<file path="src/rtl/change_sequencer_if.sv">
// Request and coin-mechanism signals of change_sequencer, bundled for the credit logic (master)
// and the sequencer itself (slave).
interface change_sequencer_if #(
    parameter int INV_W = 8
);
    logic             start;
    logic [8:0]       change;
    logic             load_inv;
    logic [INV_W-1:0] inv_q;
    logic [INV_W-1:0] inv_d;
    logic [INV_W-1:0] inv_n;
    logic             coin_ack;
    logic             eject_q;
    logic             eject_d;
    logic             eject_n;
    logic             busy;
    logic             done;
    logic             err;
    logic [8:0]       remaining;
    logic [INV_W-1:0] cnt_q;
    logic [INV_W-1:0] cnt_d;
    logic [INV_W-1:0] cnt_n;

    modport master (
        output start, change, load_inv, inv_q, inv_d, inv_n, coin_ack,
        input  eject_q, eject_d, eject_n, busy, done, err, remaining, cnt_q, cnt_d, cnt_n
    );

    modport slave (
        input  start, change, load_inv, inv_q, inv_d, inv_n, coin_ack,
        output eject_q, eject_d, eject_n, busy, done, err, remaining, cnt_q, cnt_d, cnt_n
    );
endinterface

</file>
<file path="src/rtl/change_sequencer.sv">
// Greedy change dispenser: ejects quarters, dimes and nickels one at a time from its own
// inventory, waiting for the mechanism's acknowledge after each pulse.
module change_sequencer #(
    parameter int PULSE_CYCLES = 4,
    parameter int INV_W        = 8,
    parameter int TIMEOUT      = 255
) (
    input  logic              i_clk,
    input  logic              i_rst_n,
    change_sequencer_if.slave bus
);

    localparam int PW = (PULSE_CYCLES > 1) ? $clog2(PULSE_CYCLES) : 1;
    localparam int TW = (TIMEOUT > 1) ? $clog2(TIMEOUT) : 1;
    localparam logic [PW-1:0] PULSE_LAST = PW'(PULSE_CYCLES - 1);
    localparam logic [TW-1:0] WAIT_LAST  = TW'(TIMEOUT - 1);

    typedef enum logic [2:0] {
        ST_IDLE,
        ST_SELECT,
        ST_EJECT,
        ST_WAIT_ACK,
        ST_FINISH
    } SeqState;

    typedef enum logic [1:0] {
        COIN_Q,
        COIN_D,
        COIN_N
    } CoinSel;

    SeqState          r_state;
    SeqState          w_nextState;
    CoinSel           r_coin;
    CoinSel           w_pick;
    logic [8:0]       r_remaining;
    logic [INV_W-1:0] r_cntQ;
    logic [INV_W-1:0] r_cntD;
    logic [INV_W-1:0] r_cntN;
    logic             r_err;
    logic [PW-1:0]    r_pulseCnt;
    logic [TW-1:0]    r_waitCnt;

    logic             w_loadInv;
    logic             w_accept;
    logic             w_pickValid;
    logic             w_setErr;
    logic             w_takeCoin;
    logic             w_ejectQ;
    logic             w_ejectD;
    logic             w_ejectN;
    logic             w_busy;
    logic             w_done;
    logic [8:0]       w_coinValue;

    always_comb begin
        case (r_coin)
            COIN_Q:  w_coinValue = 9'd25;
            COIN_D:  w_coinValue = 9'd10;
            default: w_coinValue = 9'd5;
        endcase
    end

    always_ff @(posedge i_clk or negedge i_rst_n) begin
        if (!i_rst_n) begin
            r_state <= ST_IDLE;
        end else begin
            r_state <= w_nextState;
        end
    end

    // Ejects decode straight from state so an asynchronous reset drops them at once.
    always_comb begin
        w_nextState = r_state;
        w_loadInv   = 1'b0;
        w_accept    = 1'b0;
        w_pickValid = 1'b0;
        w_pick      = COIN_Q;
        w_setErr    = 1'b0;
        w_takeCoin  = 1'b0;
        w_ejectQ    = 1'b0;
        w_ejectD    = 1'b0;
        w_ejectN    = 1'b0;
        w_busy      = (r_state != ST_IDLE);
        w_done      = 1'b0;

        case (r_state)
            ST_IDLE: begin
                if (bus.load_inv) begin
                    w_loadInv = 1'b1;
                end else if (bus.start) begin
                    w_accept    = 1'b1;
                    w_nextState = ST_SELECT;
                end
            end
            ST_SELECT: begin
                if (r_remaining < 9'd5) begin
                    w_setErr    = (r_remaining != 9'd0);
                    w_nextState = ST_FINISH;
                end else if (r_remaining >= 9'd25 && r_cntQ != '0) begin
                    w_pickValid = 1'b1;
                    w_pick      = COIN_Q;
                    w_nextState = ST_EJECT;
                end else if (r_remaining >= 9'd10 && r_cntD != '0) begin
                    w_pickValid = 1'b1;
                    w_pick      = COIN_D;
                    w_nextState = ST_EJECT;
                end else if (r_cntN != '0) begin
                    w_pickValid = 1'b1;
                    w_pick      = COIN_N;
                    w_nextState = ST_EJECT;
                end else begin
                    w_setErr    = 1'b1;
                    w_nextState = ST_FINISH;
                end
            end
            ST_EJECT: begin
                w_ejectQ = (r_coin == COIN_Q);
                w_ejectD = (r_coin == COIN_D);
                w_ejectN = (r_coin == COIN_N);
                if (r_pulseCnt == PULSE_LAST) begin
                    w_nextState = ST_WAIT_ACK;
                end
            end
            ST_WAIT_ACK: begin
                if (bus.coin_ack) begin
                    w_takeCoin  = 1'b1;
                    w_nextState = ST_SELECT;
                end else if (r_waitCnt == WAIT_LAST) begin
                    w_setErr    = 1'b1;
                    w_nextState = ST_FINISH;
                end
            end
            ST_FINISH: begin
                w_done      = 1'b1;
                w_nextState = ST_IDLE;
            end
            default: begin
                w_nextState = ST_IDLE;
            end
        endcase
    end

    always_ff @(posedge i_clk or negedge i_rst_n) begin
        if (!i_rst_n) begin
            r_remaining <= '0;
            r_cntQ      <= '0;
            r_cntD      <= '0;
            r_cntN      <= '0;
            r_err       <= 1'b0;
            r_coin      <= COIN_Q;
            r_pulseCnt  <= '0;
            r_waitCnt   <= '0;
        end else begin
            if (w_loadInv) begin
                r_cntQ <= bus.inv_q;
                r_cntD <= bus.inv_d;
                r_cntN <= bus.inv_n;
            end else if (w_takeCoin) begin
                case (r_coin)
                    COIN_Q:  r_cntQ <= r_cntQ - INV_W'(1);
                    COIN_D:  r_cntD <= r_cntD - INV_W'(1);
                    default: r_cntN <= r_cntN - INV_W'(1);
                endcase
            end

            if (w_accept) begin
                r_remaining <= bus.change;
                r_err       <= 1'b0;
            end else if (w_takeCoin) begin
                r_remaining <= r_remaining - w_coinValue;
            end

            if (w_setErr) begin
                r_err <= 1'b1;
            end

            if (w_pickValid) begin
                r_coin <= w_pick;
            end

            // Both counters restart on entry because SELECT/EJECT always precede their states.
            r_pulseCnt <= (r_state == ST_EJECT) ? r_pulseCnt + PW'(1) : '0;
            r_waitCnt  <= (r_state == ST_WAIT_ACK) ? r_waitCnt + TW'(1) : '0;
        end
    end

    assign bus.eject_q   = w_ejectQ;
    assign bus.eject_d   = w_ejectD;
    assign bus.eject_n   = w_ejectN;
    assign bus.busy      = w_busy;
    assign bus.done      = w_done;
    assign bus.err       = r_err;
    assign bus.remaining = r_remaining;
    assign bus.cnt_q     = r_cntQ;
    assign bus.cnt_d     = r_cntD;
    assign bus.cnt_n     = r_cntN;

endmodule

</file>
<file path="src/flat_wrapper.sv">
// flat-port wrapper written by rule: the top's interface ports become plain ports
module change_sequencer_flat 
#(
    parameter int PULSE_CYCLES = 4,
    parameter int INV_W        = 8,
    parameter int TIMEOUT      = 255
)
  (i_clk, i_rst_n, bus_start, bus_change, bus_load_inv, bus_inv_q, bus_inv_d, bus_inv_n, bus_coin_ack, bus_eject_q, bus_eject_d, bus_eject_n, bus_busy, bus_done, bus_err, bus_remaining, bus_cnt_q, bus_cnt_d, bus_cnt_n);
  change_sequencer_if #(.INV_W(INV_W)) bus_i ();
  input  logic i_clk;
  input  logic i_rst_n;
  input wire logic [$bits(bus_i.start)-1:0] bus_start;
  input wire logic [$bits(bus_i.change)-1:0] bus_change;
  input wire logic [$bits(bus_i.load_inv)-1:0] bus_load_inv;
  input wire logic [$bits(bus_i.inv_q)-1:0] bus_inv_q;
  input wire logic [$bits(bus_i.inv_d)-1:0] bus_inv_d;
  input wire logic [$bits(bus_i.inv_n)-1:0] bus_inv_n;
  input wire logic [$bits(bus_i.coin_ack)-1:0] bus_coin_ack;
  output wire logic [$bits(bus_i.eject_q)-1:0] bus_eject_q;
  output wire logic [$bits(bus_i.eject_d)-1:0] bus_eject_d;
  output wire logic [$bits(bus_i.eject_n)-1:0] bus_eject_n;
  output wire logic [$bits(bus_i.busy)-1:0] bus_busy;
  output wire logic [$bits(bus_i.done)-1:0] bus_done;
  output wire logic [$bits(bus_i.err)-1:0] bus_err;
  output wire logic [$bits(bus_i.remaining)-1:0] bus_remaining;
  output wire logic [$bits(bus_i.cnt_q)-1:0] bus_cnt_q;
  output wire logic [$bits(bus_i.cnt_d)-1:0] bus_cnt_d;
  output wire logic [$bits(bus_i.cnt_n)-1:0] bus_cnt_n;
  assign bus_i.start = bus_start;
  assign bus_i.change = bus_change;
  assign bus_i.load_inv = bus_load_inv;
  assign bus_i.inv_q = bus_inv_q;
  assign bus_i.inv_d = bus_inv_d;
  assign bus_i.inv_n = bus_inv_n;
  assign bus_i.coin_ack = bus_coin_ack;
  assign bus_eject_q = bus_i.eject_q;
  assign bus_eject_d = bus_i.eject_d;
  assign bus_eject_n = bus_i.eject_n;
  assign bus_busy = bus_i.busy;
  assign bus_done = bus_i.done;
  assign bus_err = bus_i.err;
  assign bus_remaining = bus_i.remaining;
  assign bus_cnt_q = bus_i.cnt_q;
  assign bus_cnt_d = bus_i.cnt_d;
  assign bus_cnt_n = bus_i.cnt_n;
  change_sequencer #(.PULSE_CYCLES(PULSE_CYCLES), .INV_W(INV_W), .TIMEOUT(TIMEOUT)) u_core (.i_clk(i_clk), .i_rst_n(i_rst_n), .bus(bus_i));
endmodule
</file>
<file path="config.mk">
export PLATFORM = ihp-sg13g2
export DESIGN_NAME = change_sequencer_flat
export DESIGN_NICKNAME = d
export VERILOG_FILES = /design/src/rtl/change_sequencer_if.sv /design/src/rtl/change_sequencer.sv /design/src/flat_wrapper.sv
export SDC_FILE = /design/constraint.sdc
export NUM_CORES = 1
export LEC_CHECK = 0
export BUFFER_PORTS_ARGS = -buffer_cell sg13g2_buf_2
export CAP_MARGIN = 20
export CORE_ASPECT_RATIO = 0.6
export CORE_MARGIN = 18
export CORE_UTILIZATION = 45
export DETAILED_ROUTE_END_ITERATION = 8
export GPL_ROUTABILITY_DRIVEN = 1
export PLACE_DENSITY_LB_ADDON = 0.1
export SLEW_MARGIN = 20
export SYNTH_ARGS = -nofsm -noshare
export SYNTH_HDL_FRONTEND = slang
export SYNTH_SLANG_ARGS = --single-unit
export TNS_END_PERCENT = 1
</file>
<file path="constraint.sdc">
create_clock -name i_clk -period 1.3 [get_ports i_clk]
set_input_delay 0.26 -clock i_clk [delete_from_list [all_inputs] [get_ports i_clk]]
set_output_delay 0.26 -clock i_clk [all_outputs]
set_load 0.01 [all_outputs]
</file>
<file path="ihp-sg13g2_excerpts/config.mk">
# From ihp-sg13g2/config.mk (excerpt)
# The design's config.mk overrides what is set with ?=.
export DONT_USE_CELLS += \
sg13g2_lgcp_1 \
sg13g2_sighold \
sg13g2_slgcp_1 \
sg13g2_dfrbp_2
export CORE_MARGIN ?= 17.5
export PLACE_DENSITY ?= 0.65
export MIN_ROUTING_LAYER    ?= Metal2
export MAX_ROUTING_LAYER    ?= Metal5
</file>
<file path="ihp-sg13g2_excerpts/tech.lef">
# From ihp-sg13g2/lef/sg13g2_tech.lef (excerpt)
LAYER Metal2
  TYPE ROUTING ;
  DIRECTION VERTICAL ;
  PITCH 0.48 ;
  WIDTH 0.20 ;
END Metal2
LAYER Metal3
  TYPE ROUTING ;
  DIRECTION HORIZONTAL ;
  PITCH 0.42 ;
  WIDTH 0.20 ;
END Metal3
LAYER Metal4
  TYPE ROUTING ;
  DIRECTION VERTICAL ;
  PITCH 0.48 ;
  WIDTH 0.20 ;
END Metal4
LAYER Metal5
  TYPE ROUTING ;
  DIRECTION HORIZONTAL ;
  PITCH 0.42 ;
  WIDTH 0.20 ;
END Metal5
# From ihp-sg13g2/lef/sg13g2_stdcell.lef (excerpt)
SITE CoreSite
  CLASS CORE ;
  SIZE 0.48 BY 3.78 ;
END CoreSite
</file>
<file path="ihp-sg13g2_excerpts/setRC.tcl">
# From ihp-sg13g2/setRC.tcl (excerpt)
# Resistance in kohm and capacitance in pF, per um of wire. Final timing uses extracted values instead.
set_layer_rc -layer Metal2 -resistance 2.53519E-03 -capacitance 1.69121E-04
set_layer_rc -layer Metal3 -resistance 1.54329E-03 -capacitance 1.82832E-04
set_layer_rc -layer Metal4 -resistance 6.31424E-04 -capacitance 1.66454E-04
set_layer_rc -layer Metal5 -resistance 6.84051E-04 -capacitance 8.57431E-05
set_wire_rc -signal -resistance 2.07259E-03 -capacitance 1.73072E-04
set_wire_rc -clock -resistance 2.48603E-03 -capacitance 1.44812E-04
</file>
<file path="ihp-sg13g2_excerpts/cells.lib">
/* An excerpt, not the whole library; the values are those that the flow read. Cells: for some kinds
   of gate, the type with the most total area after synthesis of run 1. It also covers part of the
   worst setup path after layout of run 1. Delay tables are given for some arcs of that path, cut to
   the rows and columns near its slews and loads. Further tables are examples, with their first few
   index points only. Everything else is left out. */
/* ihp-sg13g2/lib/sg13g2_stdcell_typ_1p20V_25C.lib */
library (sg13g2_stdcell_typ_1p20V_25C) {
  delay_model : table_lookup;
  capacitive_load_unit (1,pf);
  leakage_power_unit : "1pW";
  time_unit : "1ns";
  voltage_unit : "1V";
  nom_temperature : 25;
  nom_voltage : 1.2;
  operating_conditions (sg13g2_stdcell_typ_1p20V_25C) {
    process : 1;
    temperature : 25;
    voltage : 1.2;
  }
  power_lut_template (POWER_7x7ds1) {
    variable_1 : input_transition_time;
    variable_2 : total_output_net_capacitance;
  }
  lu_table_template (TIMING_DELAY_7x7ds1) {
    variable_1 : input_net_transition;
    variable_2 : total_output_net_capacitance;
  }
  power_lut_template (passive_POWER_7x1ds1) {
    variable_1 : input_transition_time;
  }
  cell (sg13g2_buf_2) {
    area : 9.072;
    pin (X) {
      direction : "output";
      function : "A";
      timing () {
        related_pin : "A";
        timing_sense : positive_unate;
        timing_type : combinational;
        cell_rise (TIMING_DELAY_7x7ds1) {
          index_1 ("0.0186, 0.0966");
          index_2 ("0.001, 0.0468, 0.078");
          values ( \
            "0.0560683, 0.126202, 0.169967", \
            "0.0935084, 0.164723, 0.20844" \
          );
        }
      }
    }
    pin (A) {
      direction : "input";
      capacitance : 0.00261926;
    }
  }
  cell (sg13g2_dfrbpq_1) {
    area : 48.9888;
    cell_leakage_power : 510.516;
    pin (Q) {
      direction : "output";
      function : "IQ";
    }
    pin (CLK) {
      direction : "input";
      capacitance : 0.00276968;
      internal_power () {
        rise_power (passive_POWER_7x1ds1) {
          index_1 ("0.0186, 0.0966");
          values ( \
            "0.0110468, 0.0106605" \
          );
        }
      }
    }
    pin (D) {
      direction : "input";
      capacitance : 0.00141962;
    }
    pin (RESET_B) {
      direction : "input";
      capacitance : 0.00508666;
    }
    ff (IQ,IQN) {
      clear : "RESET_B'";
      clocked_on : "CLK";
      next_state : "D";
    }
  }
  cell (sg13g2_dfrbpq_2) {
    area : 50.8032;
    pin (Q) {
      direction : "output";
      function : "IQ";
      timing () {
        related_pin : "CLK";
        timing_sense : non_unate;
        timing_type : rising_edge;
        cell_rise (TIMING_DELAY_7x7ds1) {
          index_1 ("0.0186, 0.0966");
          index_2 ("0.001, 0.0468");
          values ( \
            "0.167479, 0.239245", \
            "0.205028, 0.276785" \
          );
        }
      }
    }
    pin (CLK) {
      direction : "input";
      capacitance : 0.00277906;
    }
    pin (D) {
      direction : "input";
      capacitance : 0.00142328;
    }
    pin (RESET_B) {
      direction : "input";
      capacitance : 0.00513072;
    }
    ff (IQ,IQN) {
      clear : "RESET_B'";
      clocked_on : "CLK";
      next_state : "D";
    }
  }
  cell (sg13g2_nand2_1) {
    area : 7.2576;
    cell_leakage_power : 81.2456;
    pin (Y) {
      direction : "output";
      function : "!(A*B)";
      internal_power () {
        related_pin : "B";
        rise_power (POWER_7x7ds1) {
          index_1 ("0.0186, 0.0966, 0.174");
          index_2 ("0.001, 0.0234");
          values ( \
            "0.00191815, 0.00206323", \
            "0.00176814, 0.00192937", \
            "0.00188254, 0.00186873" \
          );
        }
      }
    }
    pin (A) {
      direction : "input";
      capacitance : 0.00288593;
    }
    pin (B) {
      direction : "input";
      capacitance : 0.00297812;
    }
  }
  cell (sg13g2_nand3b_1) {
    area : 12.7008;
    pin (Y) {
      direction : "output";
      function : "!(!A_N*B*C)";
      timing () {
        related_pin : "C";
        timing_sense : negative_unate;
        timing_type : combinational;
        cell_fall (TIMING_DELAY_7x7ds1) {
          index_1 ("0.0186, 0.0966");
          index_2 ("0.001, 0.0234, 0.039");
          values ( \
            "0.0602347, 0.196311, 0.289526", \
            "0.0852217, 0.226951, 0.320666" \
          );
        }
      }
    }
    pin (A_N) {
      direction : "input";
      capacitance : 0.00222256;
    }
    pin (B) {
      direction : "input";
      capacitance : 0.00297309;
    }
    pin (C) {
      direction : "input";
      capacitance : 0.00298984;
    }
  }
  cell (sg13g2_nor2_1) {
    area : 7.2576;
    pin (Y) {
      direction : "output";
      function : "!(A+B)";
      timing () {
        related_pin : "A";
        timing_sense : negative_unate;
        timing_type : combinational;
        cell_rise (TIMING_DELAY_7x7ds1) {
          index_1 ("0.0186, 0.0966");
          index_2 ("0.001, 0.0234");
          values ( \
            "0.0419479, 0.172917", \
            "0.0656106, 0.20404" \
          );
        }
      }
    }
    pin (A) {
      direction : "input";
      capacitance : 0.00304068;
    }
    pin (B) {
      direction : "input";
      capacitance : 0.00291906;
    }
  }
  cell (sg13g2_o21ai_1) {
    area : 9.072;
    cell_leakage_power : 126.64;
    pin (Y) {
      direction : "output";
      function : "!((A1+A2)*B1)";
    }
    pin (A1) {
      direction : "input";
      capacitance : 0.00337155;
    }
    pin (A2) {
      direction : "input";
      capacitance : 0.0033406;
    }
    pin (B1) {
      direction : "input";
      capacitance : 0.00320963;
    }
  }
  cell (sg13g2_xnor2_1) {
    area : 14.5152;
    cell_leakage_power : 194.767;
    pin (Y) {
      direction : "output";
      function : "!(A^B)";
    }
    pin (A) {
      direction : "input";
      capacitance : 0.00562179;
    }
    pin (B) {
      direction : "input";
      capacitance : 0.00508831;
    }
  }
}
</file>
* Use of the excerpt's cells after synthesis of run 1 *
instances and area
  cell type                      count  area of all instances (µm²)
  dfrbpq_1                       49     2400.5
  nand2_1                        50     362.9
  o21ai_1                        40     362.9
  xnor2_1                        17     246.8
  nor2_1                         29     210.5
  nand3b_1                       9      114.3
  buf_2                          7      63.5
  types not in the excerpt (28)  132    1442.1
  total                          333    5203.4

* Slew, load and delay along the final worst setup path of run 1 *
With extracted wires. A load is pins plus wire; the timer also models wire resistance, so a delay can differ from the table's value at that load.

start of the path
  kind = reg2out
  clock arrival at the launching flip-flop = 0.2331 ns

arc by arc
  cell type  pins      transitions   input wire delay (ns)  input slew (ns)  load capacitance (pF)  cell delay (ns)  output arrival (ns)
  dfrbpq_2   CLK to Q  rise to rise  0.0000                 0.0551           0.0155                 0.2076           0.4407
  buf_2      A to X    rise to rise  0.0001                 0.0444           0.0239                 0.1035           0.5444
  nand3b_1   C to Y    rise to fall  0.0002                 0.0588           0.0112                 0.1362           0.6808
  buf_1      A to X    fall to fall  0.0002                 0.1174           0.0082                 0.1092           0.7902
  nor2_1     A to Y    fall to rise  0.0001                 0.0370           0.0061                 0.0776           0.8678
  buf_2      A to X    rise to rise  0.0001                 0.0770           0.0145                 0.1049           0.9728

at the end point
  arrival time = 0.9730 ns
  data required time = 1.0400 ns
  path slack = 0.0670 ns

==> summary.txt, run 1 <==
Logic synthesis
  • Most frequent cells after synthesis: 50 x nand2_1, 49 x dfrbpq_1, 40 x o21ai_1, 29 x nor2_1, 17 x xnor2_1
  • Compound-gate portion of the synthesized area: 12.9%
  • Syn_nets: 371
  • Simple-gate portion of the synthesized area: 27.4%
  • FF+latch count, synth: 49
  • Mux contribution to synthesized area: 0.767%
  • Unique masters post-synth: 35
  • Synth area leader: dfrbpq_1
  • Mapped Cells: 333
  • Xor/xnor share of the synthesized area: 8.37%
  • Share of the synthesized area in the top cell type: 46.1%
  • Most common cell in the netlist: nand2_1
  • Post-Synthesis Cell Area: 5200 sq um
  • Register area share after synthesis: 46.1%
  • Main combinational cell family by area after synthesis: simple AND/OR/NAND/NOR gates
  • Yosys Warn Count: 1
  • Primary FF master, synth: dfrbpq_1
  • Syn avg cell area: 15.6 sq um
  • Top cells by area, synth: dfrbpq_1 46%, nand2_1 7.0%, o21ai_1 7.0%, xnor2_1 4.7%, nor2_1 4.0%

Global route
  • Vias in the first global route: 2908
  • Congestion Overflow GR: 0
  • First-pass GRT wire length: 18300 um
  • All-Layer GR Usage: 7.68%
  • Antenna violations before repair: 0
  • Largest net degree at the start of global routing: 9

STA
  • Final hold vios: 0
  • Unrepaired setup endpoints after global routing: yes
  • Max Clock Skew: 6.46 ps
  • Hold WS: 184 ps
  • Max-slew violation count: 0
  • Final setup viols: 0
  • Worst-Margin Slew: 250 ps
  • Period utilization: 94.8%
  • Fin crit period: 1230 ps
  • Worst setup margin: 67.0 ps
  • Max_slew headroom: 90.0%
  • Fmax: 811 MHz
  • Pins over their fanout limit: 0
  • TNS Setup: 0 ps

Cells and area
  • Layout cell share with drive strength beyond 1: 25.4%
  • Final net count: 497
  • Fillers: 631
  • Area grow syn2layout: 22.4%
  • Fin cells: 464
  • N_diodes: 0

Routing
  • Routed len/inst: 25.0 um
  • Via Count: 2722
  • Antenna Violating Nets Remaining: 0
  • Routed vias/inst: 5.87
  • Detailed-route wire length: 11600 um
  • DRT Pass-1 Iters: 4
  • DRT iter0 DRCs: 129
  • Drt drc: 0

Die
  • Ports: 77
  • Die span in x: 175 um
  • Die Y: 119 um
  • Initial core utilization: 47.4%
  • DIE AREA: 20900 sq um
  • Core region area: 11000 sq um
  • Tap cells: 0
  • Row count: 21

Setup path
  • Startpoint types: flop
  • Crit end category: output port
  • Worst Path Arrival: 970 ps
  • Top cell by count, worst path: buf_2
  • Crit-path max FO: 5
  • WP data required: 1040 ps
  • Slowest cell delay on critical path: 210 ps
  • CP Class: reg2out
  • Worst-path cell chain: buf_2 > nand3b_1 > buf_1 > nor2_1 > buf_2
  • Slowest cell on crit path: dfrbpq_2

Clocking
  • CTS hold repair buffers: 0
  • Num CTS Buffers: 9
  • Maximum clock path buffer count: 2
  • Skew-Pair Late Insertion Delay: 230 ps
  • CTS clk-pin slew, worst paths: 60 ps
  • Root buffer cell: buf_4
  • CTS Sinks: 49
  • CTS tree: done
  • H-tree depth: 3

Place
  • Pre-CTS setup slack: 52.5 ps
  • DP HPWL: 9380 um
  • Placed instance count: 445
  • Routability cong.: 0.510
  • Number of buffers added on ports: 76

Power and ir drop
  • VDD IR max: 11100 uV
  • Total Power: 6.25 mW
  • Pleak: 313 nW
  • Pwr Density: 982 nW/um^2

Job
  • Max cap viols: 0

Outcome
  • Status: completed

Worst hold path
  • Hold crit path type: in2reg
[critical path: cells and delay by family, from the launching register on]
kind,cells,cell delay (ps)
buffers and inverters,3,310
AND/OR/NAND/NOR,2,220
flip-flops,1,210
[cells by family after synthesis]
kind of cell / Yosys count
and+or+nand+nor: 158
xor gates and xnor gates: 30
DFF: 49
muxes: 2
buffers and inverters: 26
AOI/OAI and AO/OA: 68
[path summary, 6_finish.rpt]
path | start | end | slack (ps) | cells past startpoint
setup / recovery | u_core.r_state[1] | bus_eject_q | 70 | 5
hold / removal | bus_inv_n[6] | u_core.bus.cnt_n[6] | 180 | 3
setup reg to reg | u_core.bus.cnt_d[3] | u_core.r_state[1] | 100 | 5
hold reg to reg | u_core.r_pulseCnt[0] | u_core.r_pulseCnt[0] | 280 | 1
max in group asynchronous | i_rst_n | u_core.bus.err | 640 | 3
min in group asynchronous | i_rst_n | u_core.bus.cnt_n[7] | 260 | 1
[layer usage]
| metal | vias up | routed length (um) | global-route usage (%) |
|---|---|---|---|
| Metal1 | 1451 | - | - |
| Metal2 | 1216 | 5630 | 17.3 |
| Metal3 | 50 | 5740 | 13.8 |
| Metal4 | 5 | 191 | 0.0224 |
| Metal5 | - | 45 | 0 |
[layout make-up]
cell class                 instances  area (sq um)  area share, %
multi-input combinational        258          2590           40.7
sequential                        49          2410           37.8
clock inverter                     7          38.1          0.598
clock buffer                       9           131           2.05
timing repair buffer             130          1140           17.9
inverter                          11          59.9          0.940
[registers in the layout, summed over array words and instances, names as in the netlist, 2 cells and up]
signal                count
u_core.r_waitCnt          8
u_core.bus.remaining      9
u_core.bus.cnt_n          8
u_core.bus.cnt_q          8
u_core.r_state            3
u_core.r_coin             2
u_core.r_pulseCnt         2
u_core.bus.cnt_d          8
[stage by stage]
step / instance area, sq um / utilization [%]
final: 6370 / 58.0
after CTS: 6330 / 57.7
after detailed placement: 6150 / 56.0
after global placement: 6150 / 56.0
after global routing: 6370 / 58.0
after floorplan: 5200 / -
[power by group]
group	internal, mW	switching [mW]
Combinational	1.09	1.31
Clock	0.272	0.360
Sequential	2.84	0.375
Total	4.21	2.04
[placed cells by master (no fill, tap or decap), types with 3 or more instances in the layout]
cell type and instances:
o21ai_1 40, xor2_1 13, inv_1 18, nor4_1 9
a22oi_1 9, nand3_1 10, nor2_1 29, a21o_1 5
nand2_2 3, a21oi_1 10, and2_1 4, nand2b_1 4
nand4_1 5, nor2b_1 6, a221oi_1 3, dfrbpq_1 46
buf_2 88, buf_4 12, nor4_2 3, nand2_1 49
nor3_1 15, nand3b_1 9, dfrbpq_2 3, buf_1 38
and3_1 3, xnor2_1 17
[repair_timing]
action                     CTS  global route
setup endpoints to repair    3            14
pin swaps                    1             4
setup buffers                2             1
cloned                       0             0
gates resized for setup      1             5
Power figures use the tool's default switching activity.
==> run 2: changes to the inputs <==
--- a/config.mk
+++ b/config.mk
@@ -7,7 +7,7 @@
 export LEC_CHECK = 0
 export BUFFER_PORTS_ARGS = -buffer_cell sg13g2_buf_2
 export CAP_MARGIN = 20
-export CORE_ASPECT_RATIO = 0.6
+export CORE_ASPECT_RATIO = 0.7
 export CORE_MARGIN = 18
 export CORE_UTILIZATION = 45
 export DETAILED_ROUTE_END_ITERATION = 8
==> constraint.sdc (replaced) <==
create_clock -name i_clk -period 1.4 [get_ports i_clk]
set_input_delay 0.28 -clock i_clk [delete_from_list [all_inputs] [get_ports i_clk]]
set_output_delay 0.28 -clock i_clk [all_outputs]
set_load 0.01 [all_outputs]
==> summary.txt, run 2 (same netlist as run 1, synthesis figures left out) <==
Clocking
  • CTS clk-pin slew, worst paths: 60 ps
  • CTS hold repair buffers: 0
  • Maximum clock path buffer count: 2
  • Num CTS Buffers: 9
  • CTS Sinks: 49
  • H-tree depth: 3
  • Skew-Pair Late Insertion Delay: 240 ps
  • CTS tree: done
  • Root buffer cell: buf_4

Global route
  • First-pass GRT wire length: 17400 um
  • All-Layer GR Usage: 7.45%
  • Vias in the first global route: 2856
  • Congestion Overflow GR: 0
  • Antenna violations before repair: 0
  • Largest net degree at the start of global routing: 9

Die
  • Initial core utilization: 46.7%
  • DIE AREA: 20700 sq um
  • Core region area: 11100 sq um
  • Die Y: 126 um
  • Die span in x: 165 um
  • Tap cells: 0
  • Row count: 23
  • Ports: 77

STA
  • Worst setup margin: 127 ps
  • Max_slew headroom: 87.9%
  • Final hold vios: 0
  • TNS Setup: 0 ps
  • Final setup viols: 0
  • Pins over their fanout limit: 0
  • Period utilization: 90.9%
  • Unrepaired setup endpoints after global routing: yes
  • Fmax: 785 MHz
  • Worst-Margin Slew: 303 ps
  • Fin crit period: 1270 ps
  • Max-slew violation count: 0
  • Max Clock Skew: 7.42 ps

Setup path
  • Startpoint types: flop
  • Worst Path Arrival: 990 ps
  • R2r setup slk: 130 ps
  • Crit-path max FO: 5
  • CP Class: reg2out
  • Crit end category: output port
  • WP data required: 1120 ps

Routing
  • Routed len/inst: 25.0 um
  • DRT Pass-1 Iters: 4
  • DRT iter0 DRCs: 107
  • Routed vias/inst: 5.98
  • Drt drc: 0
  • Detailed-route wire length: 11100 um
  • Via Count: 2659
  • Antenna Violating Nets Remaining: 0

Cells and area
  • Area grow syn2layout: 18.9%
  • N_diodes: 0
  • Largest register FFs: 9
  • Final core occ: 55.5%
  • Commonest non-fill, non-tap cell in the layout: buf_2
  • Commonest cells after routing, fill and taps aside: 80 x buf_2, 50 x nand2_1, 48 x dfrbpq_1
  • Final net count: 478
  • Fillers: 663
  • Post-route cell area: 6190 sq um
  • Layout cell share with drive strength beyond 1: 23.6%

Power and ir drop
  • Total Power: 5.67 mW
  • VDD IR max: 23700 uV
  • Pleak: 332 nW
  • Sw power: 1.84 mW
  • Comb power frac: 35.5%
  • Int Pwr: 3.83 mW
  • Part of the power in registers: 54.1%
  • Pwr Density: 916 nW/um^2
  • Clock power frac: 10.4%
  • Switching power share of the total: 32.5%

Place
  • Number of buffers added on ports: 76
  • Dpl cell area: 6000 sq um
  • Routability cong.: 0.509
  • Pre-CTS setup slack: 101 ps
  • DP HPWL: 8790 um

Outcome
  • Status: completed

Job
  • Max cap viols: 0

Worst hold path
  • Hold crit path type: in2reg
-- run 2: changes by cell type in the layout (fill, tap and decap cells not counted), sizes merged --
cell,delta
buf,-19
-- run 2: what timing repair did --
item | CTS | global route
gates resized for setup | 0 | 1
setup endpoints to repair | 0 | 7
setup buffers | 0 | 2
-- run 2: metal layers --
layer	routed length (um)	GRT usage, %	vias up
Metal1	-	-	1411
Metal2	5430	16.2	1214
Metal3	5570	13.8	34
Metal4	141	0	0
Metal5	0	0	-
-- run 2: worst paths after layout --
| kind | startpoint | endpoint | cells after the start |
|---|---|---|---|
| setup / recovery | u_core.r_state[2] | bus_eject_n | 5 |
| hold / removal | bus_change[0] | u_core.bus.remaining[0] | 3 |
| setup reg to reg | u_core.r_state[0] | u_core.bus.cnt_q[1] | 6 |
| hold reg to reg | u_core.r_pulseCnt[0] | u_core.r_pulseCnt[0] | 1 |
| max in group asynchronous | i_rst_n | u_core.bus.cnt_n[0] | 3 |
| min in group asynchronous | i_rst_n | u_core.bus.cnt_d[6] | 1 |
-- run 2: critical path, stage by stage (launching register included) --
cell	delay, ps
dfrbpq_1	230
inv_1	80
nand3b_1	100
buf_4	100
nor3_1	120
buf_2	130
-- run 2: power by group through the flow --
stage | Combinational, mW | Sequential, mW | Clock [mW]
6_report | 2.01 | 3.07 | 0.590
5_1_grt | 2.24 | 3.13 | 0.666
4_1_cts | 2.00 | 3.06 | 0.606
3_5_place_dp | 1.99 | 3.09 | 0
3_3_place_gp | 1.97 | 3.08 | 0
2_1_floorplan | 1.25 | 3.04 | 0
-- run 2: through the flow --
stage	cells	hold WS [ps]
floorplan	333	258
global placement	427	275
detailed placement	427	276
CTS	443	184
global route	445	165
finish	445	192
-- run 2: layout make-up --
cell class / instances / area, sq um / share of cell area (%)
inverter: 11 / 59.9 / 0.967
timing repair buffer: 111 / 982 / 15.9
clock inverter: 7 / 38.1 / 0.616
multi-input combinational: 258 / 2580 / 41.6
sequential: 49 / 2400 / 38.8
clock buffer: 9 / 131 / 2.11
==> run 3: changes to the inputs <==
--- a/config.mk
+++ b/config.mk
@@ -12,7 +12,7 @@
 export CORE_UTILIZATION = 45
 export DETAILED_ROUTE_END_ITERATION = 8
 export GPL_ROUTABILITY_DRIVEN = 1
-export PLACE_DENSITY_LB_ADDON = 0.1
+export PLACE_DENSITY = 0.71
 export SLEW_MARGIN = 20
 export SYNTH_ARGS = -nofsm -noshare
 export SYNTH_HDL_FRONTEND = slang
==> summary.txt, run 3 (same netlist as run 1, synthesis figures left out) <==
Place
  • Routability cong.: 0.528
  • Placed instance count: 428
  • DP HPWL: 9380 um
  • Dpl cell area: 5980 sq um
  • Pre-CTS setup slack: 104 ps
  • Number of buffers added on ports: 76

STA
  • Fmax: 765 MHz
  • Fin crit period: 1310 ps
  • Worst setup margin: 92.2 ps
  • Final hold vios: 0
  • Max Clock Skew: 5.60 ps
  • Max_slew headroom: 87.3%
  • Final setup viols: 0
  • Worst-Margin Slew: 317 ps
  • Hold WS: 202 ps
  • Period utilization: 93.4%
  • Max-slew violation count: 0
  • Pins over their fanout limit: 0
  • Unrepaired setup endpoints after global routing: yes

Cells and area
  • Commonest cells after routing, fill and taps aside: 80 x buf_2, 49 x nand2_1, 49 x dfrbpq_1
  • Footprint of the multi-input gates: 2590 sq um
  • Fillers: 648
  • Area grow syn2layout: 18.9%
  • Fin cells: 446
  • N_diodes: 0
  • Post-route cell area: 6190 sq um
  • Largest register FFs: 9
  • Final net count: 479
  • Sequential Area: 2400 sq um
  • Commonest non-fill, non-tap cell in the layout: buf_2
  • Layout cell share with drive strength beyond 1: 23.3%

Global route
  • Vias in the first global route: 2829
  • Congestion Overflow GR: 0
  • First-pass GRT wire length: 17800 um
  • Antenna violations before repair: 0
  • Largest net degree at the start of global routing: 9
  • All-Layer GR Usage: 7.59%

Power and ir drop
  • Pwr Density: 923 nW/um^2
  • Total Power: 5.71 mW
  • Pleak: 336 nW
  • VDD IR max: 11700 uV

Setup path
  • R2r startpoint: u_core.r_state[0]
  • Crit end category: flop
  • Slowest cell on crit path: dfrbpq_1
  • Crit-path max FO: 8
  • CP Class: reg2reg
  • Crit-path leading delay family: simple AND/OR/NAND/NOR gates
  • Slowest cell delay on critical path: 280 ps
  • Top cell by count, worst path: nand3b_1
  • Startpoint types: flop
  • WP data required: 1510 ps
  • Worst-path cell chain: nand3b_1 > nor2_2 > nand3b_1 > xor2_1 > o21ai_1
  • CP Buf/Inv Count: 0
  • Setup crit start: u_core.r_state[0]
  • Worst Path Arrival: 1420 ps

Routing
  • Via Count: 2715
  • Routed vias/inst: 6.09
  • Antenna Violating Nets Remaining: 0
  • Drt drc: 0
  • DRT iter0 DRCs: 131
  • Detailed-route wire length: 11600 um
  • Routed len/inst: 26.1 um
  • DRT Pass-1 Iters: 4

Die
  • Die span in x: 165 um
  • Row count: 23
  • Tap cells: 0
  • Core region area: 11100 sq um
  • DIE AREA: 20700 sq um
  • Initial core utilization: 46.7%
  • Ports: 77
  • Die Y: 126 um

Worst hold path
  • Hold_sp: bus_inv_q[0]
  • Hold crit path type: in2reg

Clocking
  • CTS tree: done
  • Num CTS Buffers: 9
  • CTS hold repair buffers: 0
  • Skew-Pair Late Insertion Delay: 240 ps
  • CTS clk-pin slew, worst paths: 50 ps
  • Maximum clock path buffer count: 2
  • Root buffer cell: buf_4
  • H-tree depth: 3
  • CTS Sinks: 49

Job
  • Max cap viols: 0

Outcome
  • Status: completed
run 3: changes by cell type in the layout (fill, tap and decap cells not counted), sizes merged:
cell,before,now
buf,120,121
run 3: power breakdown:
group,total [mW],internal (mW),switching [mW]
Clock,0.573,0.252,0.321
Combinational,2.09,0.926,1.16
Sequential,3.05,2.64,0.414
Total,5.71,3.81,1.89
run 3: layout make-up:
class / count / area share, %
Multi-Input combinational cell: 258 / 41.9
Clock inverter: 7 / 0.616
Timing Repair Buffer: 112 / 15.6
Clock buffer: 9 / 2.11
Sequential cell: 49 / 38.8
Inverter: 11 / 0.968
run 3: path summary, 6_finish.rpt:
path                       cells after the start              endpoint  slack [ps]
max                                            5   u_core.bus.cnt_n[1]          90
min in group asynchronous                      1   u_core.bus.cnt_q[2]         280
min reg2reg                                    1  u_core.r_pulseCnt[0]         280
max reg2reg                                    5   u_core.bus.cnt_n[1]          90
max in group asynchronous                      3   u_core.r_waitCnt[4]         720
min                                            3   u_core.bus.cnt_q[0]         200
run 3: per-stage QoR:
step / TNS (ps) / utilization [%]
2_1_floorplan: 0 / -
5_1_grt: -10.5 / 55.5
6_report: 0 / 55.5
4_1_cts: 0 / 55.2
3_3_place_gp: 0 / 53.7
3_5_place_dp: 0 / 53.7
run 3: repair_timing:
item,CTS,global route
setup endpoints to repair,0,5
setup buffers,0,2
gates resized for setup,0,2
run 3: per-layer routing:
| metal | GRT usage [%] | vias up | wire (um) |
|---|---|---|---|
| Metal1 | - | 1408 | - |
| Metal2 | 16.9 | 1242 | 5620 |
| Metal5 | 0 | - | 0 |
| Metal4 | 0 | 0 | 257 |
| Metal3 | 13.8 | 65 | 5770 |
run 3: worst register-to-register path: stages (launching register included):
cell      delay [ps]
dfrbpq_1         280
nand3b_1         250
nor2_2           220
nand3b_1         210
xor2_1           140
o21ai_1           80
